### src/rtl/mips_loader_pkg.sv
// Shared definitions for the MIPS program loader: state encoding and defaults.
package mips_loader_pkg;
  localparam int         ADDR_W_DEF    = 10;
  localparam logic [7:0] SYNC_BYTE_DEF = 8'hA5;

  typedef enum logic [3:0] {
    S_IDLE, S_ADDR_HI, S_ADDR_LO, S_CNT_HI, S_CNT_LO,
    S_DATA, S_CHK, S_DONE, S_ERR
  } state_t;
endpackage

### src/rtl/loader_word_asm.sv
// Byte-to-word assembler with byte-of-word counter and running XOR checksum.
module loader_word_asm (
  input  logic        clk1,
  input  logic        rst,
  input  logic        clr,
  input  logic        shift,
  input  logic        csum_en,
  input  logic [7:0]  din,
  output logic [31:0] word,
  output logic        last,
  output logic [7:0]  csum
);
  logic [23:0] sh;
  logic [1:0]  bcnt;

  always_ff @(posedge clk1 or posedge rst) begin
    if (rst) begin
      sh   <= '0;
      bcnt <= '0;
      csum <= '0;
    end else if (clr) begin
      sh   <= '0;
      bcnt <= '0;
      csum <= '0;
    end else begin
      if (shift) begin
        sh   <= {sh[15:0], din};
        bcnt <= bcnt + 2'd1;
      end
      if (csum_en) csum <= csum ^ din;
    end
  end

  // word already includes the byte being accepted, so the write can launch on the 4th byte
  assign word = {sh, din};
  assign last = (bcnt == 2'd3);
endmodule

### src/rtl/mips_prog_loader.sv
// Byte-stream program loader: parses framed words into processor memory, then releases the CPU.
module mips_prog_loader
  import mips_loader_pkg::*;
#(
  parameter int         ADDR_W    = ADDR_W_DEF,
  parameter logic [7:0] SYNC_BYTE = SYNC_BYTE_DEF
) (
  input  logic              clk1,
  input  logic              rst,
  input  logic              in_valid,
  input  logic [7:0]        in_byte,
  output logic              in_ready,
  output logic              mem_we,
  output logic [ADDR_W-1:0] mem_addr,
  output logic [31:0]       mem_wdata,
  output logic              cpu_halt,
  output logic              cpu_start,
  output logic              load_done,
  output logic              err
);
  state_t            state, nxt;
  logic              acc;
  logic [7:0]        addr_hi, cnt_hi;
  logic [ADDR_W-1:0] waddr;
  logic [15:0]       words_left;
  logic              asm_clr, asm_shift, asm_csum, asm_last;
  logic [31:0]       asm_word;
  logic [7:0]        csum;

  assign in_ready  = ~rst & (state != S_DONE) & (state != S_ERR);
  assign acc       = in_valid & in_ready;
  assign cpu_halt  = (state != S_DONE);
  assign load_done = (state == S_DONE);
  assign err       = (state == S_ERR);

  loader_word_asm u_asm (
    .clk1   (clk1),
    .rst    (rst),
    .clr    (asm_clr),
    .shift  (asm_shift),
    .csum_en(asm_csum),
    .din    (in_byte),
    .word   (asm_word),
    .last   (asm_last),
    .csum   (csum)
  );

  always_ff @(posedge clk1 or posedge rst) begin
    if (rst) state <= S_IDLE;
    else     state <= nxt;
  end

  always_comb begin
    nxt       = state;
    asm_clr   = 1'b0;
    asm_shift = 1'b0;
    asm_csum  = 1'b0;
    if (acc) begin
      case (state)
        S_IDLE:    if (in_byte == SYNC_BYTE) begin
                     nxt     = S_ADDR_HI;
                     asm_clr = 1'b1;
                   end
        S_ADDR_HI: begin nxt = S_ADDR_LO; asm_csum = 1'b1; end
        S_ADDR_LO: begin nxt = S_CNT_HI;  asm_csum = 1'b1; end
        S_CNT_HI:  begin nxt = S_CNT_LO;  asm_csum = 1'b1; end
        S_CNT_LO:  begin
                     asm_csum = 1'b1;
                     nxt      = ({cnt_hi, in_byte} == 16'd0) ? S_CHK : S_DATA;
                   end
        S_DATA:    begin
                     asm_csum  = 1'b1;
                     asm_shift = 1'b1;
                     if (asm_last && words_left == 16'd1) nxt = S_CHK;
                   end
        S_CHK:     nxt = (in_byte == csum) ? S_DONE : S_ERR;
        default:   ;
      endcase
    end
  end

  always_ff @(posedge clk1 or posedge rst) begin
    if (rst) begin
      addr_hi    <= '0;
      cnt_hi     <= '0;
      waddr      <= '0;
      words_left <= '0;
      mem_we     <= 1'b0;
      mem_addr   <= '0;
      mem_wdata  <= '0;
      cpu_start  <= 1'b0;
    end else begin
      mem_we    <= 1'b0;
      cpu_start <= 1'b0;
      if (acc) begin
        case (state)
          S_ADDR_HI: addr_hi <= in_byte;
          // upper address bits beyond ADDR_W are dropped here but still fed the checksum
          S_ADDR_LO: waddr <= ADDR_W'({addr_hi, in_byte});
          S_CNT_HI:  cnt_hi <= in_byte;
          S_CNT_LO:  words_left <= {cnt_hi, in_byte};
          S_DATA:    if (asm_last) begin
                       mem_we     <= 1'b1;
                       mem_addr   <= waddr;
                       mem_wdata  <= asm_word;
                       waddr      <= waddr + ADDR_W'(1);
                       words_left <= words_left - 16'd1;
                     end
          S_CHK:     cpu_start <= (in_byte == csum);
          default:   ;
        endcase
      end
    end
  end
endmodule

### config.mk
export PLATFORM = ihp-sg13g2
export DESIGN_NAME = mips_prog_loader
export DESIGN_NICKNAME = d
export VERILOG_FILES = /design/src/rtl/mips_loader_pkg.sv /design/src/rtl/loader_word_asm.sv /design/src/rtl/mips_prog_loader.sv
export SDC_FILE = /design/constraint.sdc
export NUM_CORES = 1
export LEC_CHECK = 0
export BUFFER_PORTS_ARGS = -buffer_cell sg13g2_buf_2
export CAP_MARGIN = 20
export CORE_ASPECT_RATIO = 1.5
export CORE_MARGIN = 22
export CORE_UTILIZATION = 61
export DETAILED_ROUTE_END_ITERATION = 8
export GPL_ROUTABILITY_DRIVEN = 0
export PLACE_DENSITY_LB_ADDON = 0.08
export SLEW_MARGIN = 20
export SYNTH_ARGS = -nofsm -noshare
export SYNTH_HDL_FRONTEND = slang
export SYNTH_SLANG_ARGS = --single-unit
### constraint.sdc
create_clock -name clk1 -period 5.1 [get_ports clk1]
set_clock_uncertainty 0.05 [all_clocks]
set_input_delay 1.02 -clock clk1 [delete_from_list [all_inputs] [get_ports clk1]]
set_output_delay 1.02 -clock clk1 [all_outputs]
set_load 0.02 [all_outputs]
* Word-level counts from Yosys, hierarchy flattened
Cells that the tools add are included.
Word-level totals: register bits 118, input port bits 11, output and inout bits 48, word-level logic and storage cells 79
Cells by class: add/subtract/negate cells 3, eq/ne operators 17, mux-type cells 27, bitwise logic cells 5, reduce and logical (&&, ||, !) cells 15
Operator list (count):
- 24-bit two-way mux | 2
- 16-bit one-hot mux with 2 select lines | 1
- 4-bit one-hot mux with 7 select lines | 1
- 10-bit one-hot mux with 2 select lines | 1
- 16-bit by 1-bit == test with 1-bit output, second input constant | 1
- 4-bit by 3-bit == test with 1-bit output, second input constant | 4
- 16-bit logical NOT | 1
- 16-bit two-way mux | 1
- 8-bit two-way mux | 2
- 16-bit by 1-bit subtractor with 16-bit output, second input constant | 1
- 1-bit two-way mux | 12
- 4-bit two-way mux | 3
- 10-bit by 1-bit adder with 10-bit output, second input constant | 1
- 10-bit two-way mux | 1
- 3-bit AND reduction | 3
- 4-bit by 2-bit == test with 1-bit output, second input constant | 2
- 8-bit == test | 1
- 8-bit == test, second input constant | 1
- 2-bit nonzero test | 4
- 8-bit XOR | 1
- 7-bit nonzero test | 1
- 2-bit two-way mux | 3
- 2-bit inequality test, second input constant | 3
- 5-bit OR reduction | 1
- 12 further kinds | 15

* Logic depth before layout (Yosys ltp)
Gate-level depths: netlist (run 1).
depth after elaboration 7, gate-level depth with buffers 8, gate-level depth less buffers 5

* Modules after synthesis
Synthesis (run 1) repeated with hierarchy kept, for this count alone.
Second synthesis, totals: cells, all modules 572, area, all modules 10720.9 µm²
Modules (own cells, without submodules):
- mips_prog_loader | instances 1, cells an instance 407, area an instance 7714.4 µm², sequential area each 4115.1 µm²
- loader_word_asm | instances 1, cells an instance 165, area an instance 3006.5 µm², sequential area each 1665.6 µm²

* Worst setup path after synthesis (run 1)
Ideal clock, no wire load.
path kind input port to flip-flop, from input rst, to register words_left[7], library setup time 117 ps, arrival time 3579 ps, required time 4933 ps, slack 1355 ps, stages 5, buffers on the path 0, cells stage by stage inv_1 -> nand4_1 -> a21oi_1 -> nor2b_1 -> a21o_1
Between the ends: cells in the longest elaborated chain, start to end 5
Ends and longest elaborated chain:
- from (decl) | line mips_prog_loader.sv:9 | input logic rst,
- 1-bit inverter | line mips_prog_loader.sv:30 | assign in_ready = ~rst & (state != S_DONE) & (state != S_ERR);
- 1-bit AND (2 in series) | line mips_prog_loader.sv:30
- 1-bit AND | line mips_prog_loader.sv:31 | assign acc = in_valid & in_ready;
- 3-bit AND reduction (no line)
- to (signal assigned) | line mips_prog_loader.sv:101 | S_CNT_LO: words_left <= {cnt_hi, in_byte};
- to (signal assigned) | line mips_prog_loader.sv:107 | words_left <= words_left - 16'd1;
- to (decl) | line mips_prog_loader.sv:25 | logic [15:0] words_left;
No other way between the ends. A chain may end at the register's enable or synchronous reset.

* Worst setup path in the final report (run 1)
from input rst, to register mem_wdata[25]
Between the ends: cells in the longest elaborated chain, start to end 5
Ends and longest elaborated chain:
- 1-bit inverter | line mips_prog_loader.sv:30
- 1-bit AND (2 in series) | line mips_prog_loader.sv:30
- 1-bit AND | line mips_prog_loader.sv:31
- 3-bit AND reduction (no line)
- to (signal assigned) | line mips_prog_loader.sv:105 | mem_wdata <= asm_word;
- to (decl) | line mips_prog_loader.sv:15 | output logic [31:0] mem_wdata,
No other way between the ends.

==> metrics.csv, run 1 <==
stage;metric;value;unit
yosys;most frequent cell after synthesis;dfrbpq_1;
cts;PostCTS Resize Cnt;0;
layout;Final #Nets;657;
routing;TritonRoute pass-1 iters;4;
power_and_ir_drop;Int Power;2190;uW
cts;Num CTS Buffers;49;
power_and_ir_drop;combinational power share;1.3;%
critical_path;crit-path leading delay family;buffers and inverters;
timing;Fin. Hold Viols;0;
die;Ports;59;
yosys;Netlist cell types;35;
worst_hold_path;HP Start;waddr[2];
placed_design;Detail Placement HPWL;13.8;mm
power_and_ir_drop;Switching Power;380;uW
yosys;Top FF cell, synth;dfrbpq_1;
timing;final worst path period need;2500;ps
yosys;top cell type's share of synthesized area;56.1;%
cts;clk sinks;118;
critical_path;RR Startpoint;state[2];
timing;max-fanout violation count;1;
global_route;GRT Util Overall;8.76;%
cts;CTS Buffer Depth;3;
die;row cnt;41;
power_and_ir_drop;Clk pwr share;50.1;%
global_route;largest net degree at the start of global routing;17;
worst_hold_path;hold endpoint;waddr[2];
critical_path;R2R depth;7;
die;CORE AREA;16400;um2
routing;vias;4276;
critical_path;endpoint class of the critical path;register;
yosys;YS warnings;1;
power_and_ir_drop;part of the power in registers;48.5;%
cts;htree depth;5;
timing;setup tns final;0;ps
placed_design;area of placed instances;10700;um2
critical_path;CP startpoint kind;primary input;
layout;cell area after layout;12200;um2
power_and_ir_drop;P_leak;0.362;uW
cts;clock-pin slew on the worst setup and hold paths;20;ps
power_and_ir_drop;PwrDens;210;nW/um2
yosys;Yosys top cell by area;dfrbpq_1;
yosys;Post-Syn Nets;539;
critical_path;R2R setup slack;3050;ps
yosys;synthesized area;10300;um2
timing;RSZ-0062 raised after global routing;no;
die;die span in y;203;um
yosys;synthesized flop and latch total;118;
critical_path;CP peak stage delay;280;ps
timing;Final Max Tran Viols;0;
critical_path;sequence of cells on the critical path;buf_2, nand2b_1, nor3_2, nand2_2, nor2_2, buf_1, buf_1, buf_1, mux2_1;
cts;Clk Tree Root Cell;buf_8;
critical_path;WP buf/inv;4;
global_route;grt ovf;0;
cts;worst skew pair latency;360;ps
power_and_ir_drop;sw frac;14.8;%
cts;CTS tree;built;
yosys;Syn Area/Cell;19.5;um2
die;starting density of the core;62.7;%
timing;fmax;400;MHz
timing;Slew headroom;80.9;%
timing;# setup viols final;0;
die;Die ar.;30500;um2
die;well tap count;0;
yosys;Post-Synthesis Cells;528;
routing;routed length per placed instance;29.4;um
global_route;number of global-route vias before repair;4327;
cts;hold buffers post-CTS;0;
yosys;share of the yosys chip area belonging to registers;56.1;%
die;Die Wd;150;um
routing;final antenna-violating net count;0;
routing;Starting DRT DRC Count;234;
placed_design;dpl cells;595;
timing;smallest hold slack;251;ps
routing;Post-route DRC;0;
layout;layout cell share with drive strength beyond 1;17.4;%
global_route;first-pass GRT wire length;30.0;mm
critical_path;Reg-to-Reg End;mem_wdata[25];
run;maximum capacitance violations;0;
yosys;top cells by area, synth;dfrbpq_1, mux2_1, o21ai_1;
status;outcome;complete, but fails checks;
critical_path;critical path type;primary input to register;
worst_hold_path;Hold Crit Class;register to register;
yosys;top cells by count, synth;dfrbpq_1, mux2_1, o21ai_1;
routing;via-per-instance ratio;6.54;
layout;Post-Layout Cell Count;654;
routing;WL final;19.2;mm
worst_hold_path;Hold Path Stages;2;
global_route;initial antenna violation count;0;
power_and_ir_drop;maximum vdd ir drop;3.27;mV
cts;post-CTS setup buffers;0;
placed_design;port bufs;58;
critical_path;Worst Path Arrival;2690;ps
timing;final worst path period share;49.0;%
status;failing checks;max-fanout violations;
layout;n_diodes;0;
critical_path;critical path data required time;5290;ps
critical_path;most used cell along the critical path;buf_1;
timing;Worst Tran Pin Value;478;ps
critical_path;highest-delay cell along the critical path;nor3_2;
critical_path;crit-path max FO;7;
layout;Layout area overhead;18.4;%
[power groups by stage]
stage               Combinational [uW]  Clock, uW  Sequential, uW
finish                            33.8       1290            1250
global route                      37.9       1340            1250
CTS                               34.4       1300            1250
detailed placement                34.0          0            1260
global placement                  33.3          0            1250
floorplan                         20.9          0            1260
[logic make-up (layout without fill, tap and decap cells)]
group	Yosys count	count (layout)	synth area share, %
AOI/OAI and AO/OA	99	99	9.70
xor gates and xnor gates	17	17	2.39
buffers and inverters	73	199	7.04
DFF	118	118	56.1
muxes	60	60	10.6
and+or+nand+nor	161	161	14.3
[registers in the layout (all words and copies together) (netlist names)]
signal / flops
u_asm.bcnt: 2
cnt_hi: 8
mem_addr: 10
cpu_start: 1
state: 4
u_asm.csum: 8
mem_wdata: 32
words_left: 16
mem_we: 1
waddr: 10
addr_hi: 2
u_asm.sh: 24
[worst max-delay path by stage]
stage | from | end | depth (start not counted)
after floorplan | rst | words_left[7] | 5
after global placement | rst | mem_addr[0] | 9
after detailed placement | rst | mem_addr[1] | 9
after CTS | rst | mem_addr[4] | 9
after global routing | rst | mem_addr[4] | 9
final | rst | mem_wdata[25] | 9
[tightest hold or removal path, delay by kind of cell, from the launching register on]
| kind | cells | cell delay [ps] |
|---|---|---|
| flops | 1 | 180 |
| compound gates | 2 | 80 |
[final cells by class]
class | instances | area [um2]
clock buffer | 49 | 1500
clock inverter | 10 | 54.4
fill | 677 | 4230
inverter | 31 | 169
multi-input combinational | 337 | 3810
sequential | 118 | 5780
timing repair buffer | 109 | 896
[metrics by stage]
stage	total power (uW)	setup WS (ps)	utilization [%]
floorplan	1280	1350	-
global placement	1290	2320	64.8
detailed placement	1290	2270	64.8
CTS	2580	2630	74.3
global route	2630	2480	74.3
finish	2570	2600	74.3
[metal layers]
layer	global-route usage, %	up-vias	routed length (um)
Metal1	-	2181	-
Metal2	23.5	1941	10300
Metal3	12.7	152	7840
Metal4	0.0446	2	1040
Metal5	0	-	32
[cell usage in the layout, fill, tap and decap left out, drive strengths merged, types with 14 or more instances in the layout]
cell type,instances
dfrbpq,118
a21oi,22
inv,41
mux2,60
nand3,16
nor3,14
a22oi,24
nand2,39
buf,158
nor2,29
o21ai,39
(Power assumes the default switching activity.)
==> run 2: changes to the inputs <==
--- a/config.mk
+++ b/config.mk
@@ -5,11 +5,12 @@
 export SDC_FILE = /design/constraint.sdc
 export NUM_CORES = 1
 export LEC_CHECK = 0
+export ABC_AREA = 1
 export BUFFER_PORTS_ARGS = -buffer_cell sg13g2_buf_2
 export CAP_MARGIN = 20
 export CORE_ASPECT_RATIO = 1.5
 export CORE_MARGIN = 22
-export CORE_UTILIZATION = 61
+export CORE_UTILIZATION = 53
 export DETAILED_ROUTE_END_ITERATION = 8
 export GPL_ROUTABILITY_DRIVEN = 0
 export PLACE_DENSITY_LB_ADDON = 0.08
==> constraint.sdc (replaced) <==
create_clock -name clk1 -period 2 [get_ports clk1]
set_clock_uncertainty 0.05 [all_clocks]
set_input_delay 0.4 -clock clk1 [delete_from_list [all_inputs] [get_ports clk1]]
set_output_delay 0.4 -clock clk1 [all_outputs]
set_load 0.02 [all_outputs]
==> run 2 against run 1 <==
Effect of this change: worst setup slack got worse by 2300 ps; total power rose to 2.5 times the previous value; register-to-register slack got worse by 2800 ps; the flow still finishes with violations (max-fanout violations); largest power group unchanged; sequential share of layout area barely moved; global-route usage fell by 0.76 points; sequential power rose by 150%; critical endpoint is now mem_addr[3]; cell count rose by 17%; combinational power rose to 2.5 times the previous value; first-iteration DRC count fell by 12%; synthesized cell count rose by 16%; non-clock buffer count rose by 12.
==> metrics.csv, run 2 <==
stage;metric;value;unit
yosys;synthesized area;10000;um2
timing;final worst path period share;86.0;%
yosys;top cells by count, synth;dfrbpq_1, nand2_1, inv_1;
cts;PostCTS Resize Cnt;0;
die;starting density of the core;53.8;%
power_and_ir_drop;Switching Power;999;uW
die;Die Wd;156;um
cts;clk sinks;118;
yosys;synthesized flop and latch total;118;
critical_path;highest-delay cell along the critical path;dfrbpq_1;
die;Die ar.;33200;um2
yosys;share of the yosys chip area belonging to registers;57.7;%
routing;via-per-instance ratio;6.05;
critical_path;critical path data required time;2190;ps
routing;WL final;19.1;mm
timing;setup tns final;0;ps
cts;clock-pin slew on the worst setup and hold paths;20;ps
yosys;Syn Area/Cell;16.3;um2
cts;Num CTS Buffers;49;
global_route;largest net degree at the start of global routing;17;
global_route;grt ovf;0;
critical_path;crit-path max FO;8;
critical_path;CP peak stage delay;230;ps
global_route;first-pass GRT wire length;30.1;mm
cts;CTS Buffer Depth;3;
power_and_ir_drop;part of the power in registers;47.5;%
critical_path;CP startpoint kind;register;
timing;fmax;581;MHz
timing;max-fanout violation count;1;
yosys;YS warnings;1;
yosys;Post-Syn Nets;625;
routing;Post-route DRC;0;
placed_design;Detail Placement HPWL;14.3;mm
die;well tap count;0;
critical_path;endpoint class of the critical path;register;
yosys;Netlist cell types;26;
global_route;number of global-route vias before repair;4607;
layout;Final #Nets;770;
yosys;Post-Synthesis Cells;614;
routing;routed length per placed instance;24.9;um
die;row cnt;44;
routing;TritonRoute pass-1 iters;4;
cts;CTS tree;built;
timing;Worst Tran Pin Value;252;ps
critical_path;crit-path leading delay family;simple AND/OR/NAND/NOR gates;
status;outcome;complete, but fails checks;
layout;largest registers;mem_wdata: 32 flops, u_asm.sh: 24 flops, words_left: 16 flops;
timing;Final Max Tran Viols;0;
cts;htree depth;5;
layout;Layout area overhead;22.0;%
critical_path;sequence of cells on the critical path;nor2_1, a21oi_1, nand3_1, nor2_2, inv_4, nor2_2, buf_1, buf_2, buf_1, nor2_1, a21oi_1;
layout;Top reg by flops;mem_wdata;
cts;worst skew pair latency;360;ps
timing;setup ws final;280;ps
critical_path;critical path type;register to register;
yosys;top cells by area, synth;dfrbpq_1, nand2_1, o21ai_1;
timing;Slew headroom;90.0;%
routing;Starting DRT DRC Count;207;
timing;Fin. Hold Viols;0;
timing;RSZ-0062 raised after global routing;no;
timing;final worst path period need;1720;ps
worst_hold_path;Hold Crit Class;primary input to register;
power_and_ir_drop;maximum vdd ir drop;7.22;mV
cts;Clk Tree Root Cell;buf_8;
power_and_ir_drop;Clk pwr share;51.2;%
yosys;most frequent cell after synthesis;dfrbpq_1;
layout;most common cell after layout, fill and taps aside;dfrbpq_1;
power_and_ir_drop;sw frac;15.4;%
status;failing checks;max-fanout violations;
layout;layout cell share with drive strength beyond 1;16.3;%
critical_path;Worst Path Arrival;1910;ps
yosys;Top FF cell, synth;dfrbpq_1;
die;die span in y;212;um
power_and_ir_drop;PwrDens;530;nW/um2
placed_design;port bufs;58;
yosys;Yosys top cell by area;dfrbpq_1;
layout;most frequent cells in the layout;dfrbpq_1, nand2_1, inv_1;
power_and_ir_drop;P_leak;0.483;uW
global_route;GRT Util Overall;8.00;%
placed_design;pre-CTS WS;205;ps
global_route;initial antenna violation count;0;
layout;number of flip-flops in the largest register;32;
cts;hold buffers post-CTS;0;
routing;vias;4638;
yosys;top cell type's share of synthesized area;57.7;%
critical_path;WP buf/inv;4;
cts;post-CTS setup buffers;0;
power_and_ir_drop;combinational power share;1.3;%
die;Ports;59;
timing;smallest hold slack;191;ps
timing;# setup viols final;0;
routing;final antenna-violating net count;0;
layout;n_diodes;0;
run;maximum capacitance violations;0;
power_and_ir_drop;Int Power;5470;uW
die;CORE AREA;18600;um2
[run 2: changes by cell type in the layout (fill, tap and decap cells not counted), moves of 8 or more]
cell	before	now
a22oi_1	24	4
a21oi_1	22	60
inv_1	41	87
nand2b_1	12	4
nand2_1	38	97
mux2_1	60	13
o21ai_1	39	72
a21o_1	9	0
and2_1	11	3
nor2_1	28	72
[run 2: power groups by stage]
| stage | clock [uW] | combinational [uW] | sequential (uW) |
|---|---|---|---|
| 3_5_place_dp | 0 | 86.5 | 3090 |
| 4_1_cts | 3340 | 87.3 | 3070 |
| 5_1_grt | 3470 | 95.6 | 3070 |
| 3_3_place_gp | 0 | 85.4 | 3090 |
| 2_1_floorplan | 0 | 45.1 | 3100 |
| 6_report | 3310 | 85.6 | 3070 |
[run 2: tightest hold or removal path: cells and delay by family]
kind | cells | cell delay [ps]
buf+inv | 1 | 80
simple gates | 1 | 50
compound gates | 1 | 40
[run 2: layout make-up]
class / instances / area (um2)
fill: 920 / 6380
sequential: 118 / 5780
inverter: 82 / 459
timing repair buffer: 121 / 996
multi-input combinational: 387 / 3420
clock buffer: 49 / 1500
clock inverter: 10 / 54.4
[run 2: cell families (layout without fill, tap and decap cells)]
logic type | after synthesis | count (layout) | synth area share, %
buf+inv | 109 | 262 | 8.07
compound gates | 136 | 136 | 12.4
flops | 118 | 118 | 57.7
simple gates | 229 | 229 | 18.1
mux | 13 | 13 | 2.36
xor+xnor | 9 | 9 | 1.31
[run 2: final timing paths]
kind                                   start            end  slack (ps)  depth (start not counted)
worst max register to register      state[0]    mem_addr[3]         280                         11
worst min-delay path              in_byte[2]    u_asm.sh[2]         190                          3
worst min register to register  u_asm.sh[15]   u_asm.sh[23]         230                          2
worst max-delay path                state[0]    mem_addr[3]         280                         11
max in group asynchronous                rst  mem_wdata[16]        1030                          5
min in group asynchronous                rst       waddr[4]         400                          3
[run 2: per-stage QoR]
step                utilization [%]  area, um2  power, uW  instances
floorplan                         -      10000       3140        614
global placement               57.3      10700       3180        708
detailed placement             57.3      10700       3180        708
CTS                            65.7      12200       6500        767
global route                   65.7      12200       6630        767
finish                         65.7      12200       6470        767
[run 2: per-layer routing]
layer | track usage [%] | vias to the layer above | wire length, um
Metal4 | 0.0688 | 4 | 454
Metal3 | 11.8 | 102 | 7980
Metal5 | 0 | - | 26
Metal2 | 21.2 | 2142 | 10700
Metal1 | - | 2390 | -
==> run 3: changes to the inputs <==
--- a/config.mk
+++ b/config.mk
@@ -14,6 +14,7 @@
 export DETAILED_ROUTE_END_ITERATION = 8
 export GPL_ROUTABILITY_DRIVEN = 0
 export PLACE_DENSITY_LB_ADDON = 0.08
+export RECOVER_POWER = 50
 export SLEW_MARGIN = 20
 export SYNTH_ARGS = -nofsm -noshare
 export SYNTH_HDL_FRONTEND = slang
==> run 3 against run 2 <==
Effect of this change: fmax grew 0.14%; cell count is the same; total power is essentially flat; count of clock-buffer cells in the layout is the same; first-iteration DRC count shrank 1.9%; global-route usage is the same; critical path depth is the same; final area shrank 0.45%; register-to-register slack is essentially flat; flip-flop and latch count is the same; the run still ends with max-fanout violations unresolved; via count grew 0.22%; worst setup slack gained 2.4 ps.
==> metrics.csv, run 3 (synthesis gave the netlist of run 2 again) <==
stage;metric;value;unit
status;outcome;complete, but fails checks;
status;failing checks;max-fanout violations;
timing;RSZ-0062 raised after global routing;no;
timing;Worst Tran Pin Value;254;ps
routing;Starting DRT DRC Count;203;
layout;footprint of the multi-input gates;3420;um2
placed_design;dpl cells;708;
layout;Layout area overhead;21.5;%
critical_path;critical path type;register to register;
placed_design;Detail Placement HPWL;14.3;mm
worst_hold_path;Hold Crit Class;primary input to register;
layout;largest registers;mem_wdata: 32 flops, u_asm.sh: 24 flops, words_left: 16 flops;
critical_path;CP peak stage delay;230;ps
critical_path;Worst Path Arrival;1910;ps
die;starting density of the core;53.8;%
cts;worst skew pair latency;360;ps
layout;layout cell share with drive strength beyond 1;12.4;%
global_route;first-pass GRT wire length;30.1;mm
layout;sequential cell area;5780;um2
cts;clock-pin slew on the worst setup and hold paths;20;ps
critical_path;highest-delay cell along the critical path;dfrbpq_1;
timing;Fin. Hold Viols;0;
layout;post-layout util;65.4;%
routing;vias;4648;
power_and_ir_drop;PwrDens;532;nW/um2
run;maximum capacitance violations;0;
timing;setup tns final;0;ps
power_and_ir_drop;P_leak;0.483;uW
cts;clk sinks;118;
die;Ports;59;
critical_path;endpoint class of the critical path;register;
critical_path;Setup crit end;mem_addr[3];
global_route;grt ovf;0;
critical_path;crit-path leading delay family;simple AND/OR/NAND/NOR gates;
timing;final worst path period need;1720;ps
critical_path;R2R depth;11;
layout;Post-Layout Cell Count;767;
die;Die ar.;33200;um2
placed_design;port bufs;58;
cts;Clk Tree Root Cell;buf_8;
layout;Top reg by flops;mem_wdata;
routing;routed length per placed instance;24.9;um
die;row cnt;44;
timing;fmax;582;MHz
timing;max-fanout violation count;1;
timing;Final Max Tran Viols;0;
critical_path;sequence of cells on the critical path;nor2_1, a21oi_1, nand3_1, nor2_2, inv_4, nor2_2, buf_1, buf_2, buf_1, nor2_1, a21oi_1;
cts;CTS Buffer Depth;3;
global_route;largest net degree at the start of global routing;17;
layout;n_diodes;0;
cts;CTS tree;built;
routing;via-per-instance ratio;6.06;
layout;number of flip-flops in the largest register;32;
global_route;GRT Util Overall;8.00;%
timing;final worst path period share;85.9;%
die;CORE AREA;18600;um2
routing;final antenna-violating net count;0;
global_route;number of global-route vias before repair;4607;
cts;PostCTS Resize Cnt;0;
critical_path;worst setup path startpoint;state[0];
timing;# setup viols final;0;
routing;TritonRoute pass-1 iters;4;
die;well tap count;0;
critical_path;critical path data required time;2190;ps
critical_path;R2R setup slack;280;ps
cts;hold buffers post-CTS;0;
placed_design;pre-CTS WS;205;ps
cts;htree depth;5;
die;die span in y;212;um
timing;smallest hold slack;192;ps
global_route;initial antenna violation count;0;
layout;most frequent cells in the layout;dfrbpq_1, nand2_1, inv_1;
power_and_ir_drop;maximum vdd ir drop;5.86;mV
critical_path;Reg-to-Reg End;mem_addr[3];
cts;post-CTS setup buffers;0;
critical_path;RR Startpoint;state[0];
cts;Num CTS Buffers;49;
critical_path;Crit path depth;11;
layout;most common cell after layout, fill and taps aside;dfrbpq_1;
timing;Slew headroom;89.9;%
timing;setup ws final;282;ps
critical_path;CP startpoint kind;register;
routing;Post-route DRC;0;
layout;Final #Nets;770;
critical_path;WP buf/inv;4;
routing;WL final;19.1;mm
die;Die Wd;156;um
critical_path;crit-path max FO;8;
layout;FILL cells;931;
==> run 3: cell type report <==
cell class              count  share of cell area, %
inverters                  82                   3.76
flip-flops and latches    118                   47.5
multi-input cells         387                   28.1
repair buffers            121                   7.76
clock buffers              49                   12.4
clock inverters            10                  0.448
==> run 3: power by group <==
part | switching [uW] | total, uW | internal, uW
Clock | 933 | 3310 | 2380
Sequential | 0 | 3070 | 3070
Combinational | 64.8 | 84.5 | 19.7
Total | 998 | 6470 | 5470
==> run 3: how the worst min path moves through the flow <==
stage | endpoint | depth (start not counted) | startpoint | slack [ps]
global route | u_asm.sh[2] | 3 | in_byte[2] | 180
floorplan | u_asm.bcnt[1] | 2 | u_asm.bcnt[1] | 210
detailed placement | u_asm.bcnt[1] | 2 | u_asm.bcnt[1] | 230
global placement | u_asm.bcnt[1] | 2 | u_asm.bcnt[1] | 220
finish | u_asm.sh[2] | 3 | in_byte[2] | 190
CTS | u_asm.sh[2] | 3 | in_byte[2] | 180
==> run 3: layer usage <==
metal	vias up	global-route usage (%)	wire length, um
Metal2	2147	21.2	10500
Metal5	-	0	0
Metal3	108	11.8	7980
Metal4	0	0.0688	579
Metal1	2393	-	-
==> run 3: stage by stage <==
stage | power (uW) | area [um2]
2_1_floorplan | 3140 | 10000
6_report | 6470 | 12200
3_3_place_gp | 3180 | 10700
5_1_grt | 6630 | 12200
4_1_cts | 6500 | 12200
3_5_place_dp | 3180 | 10700
==> run 3: worst reg2reg max path, stage delays in order (launching register included) <==
cell and delay, ps:
dfrbpq_1 230, nor2_1 110, a21oi_1 120, nand3_1 230
nor2_2 150, inv_4 50, nor2_2 60, buf_1 180
buf_2 170, buf_1 140, nor2_1 60, a21oi_1 60
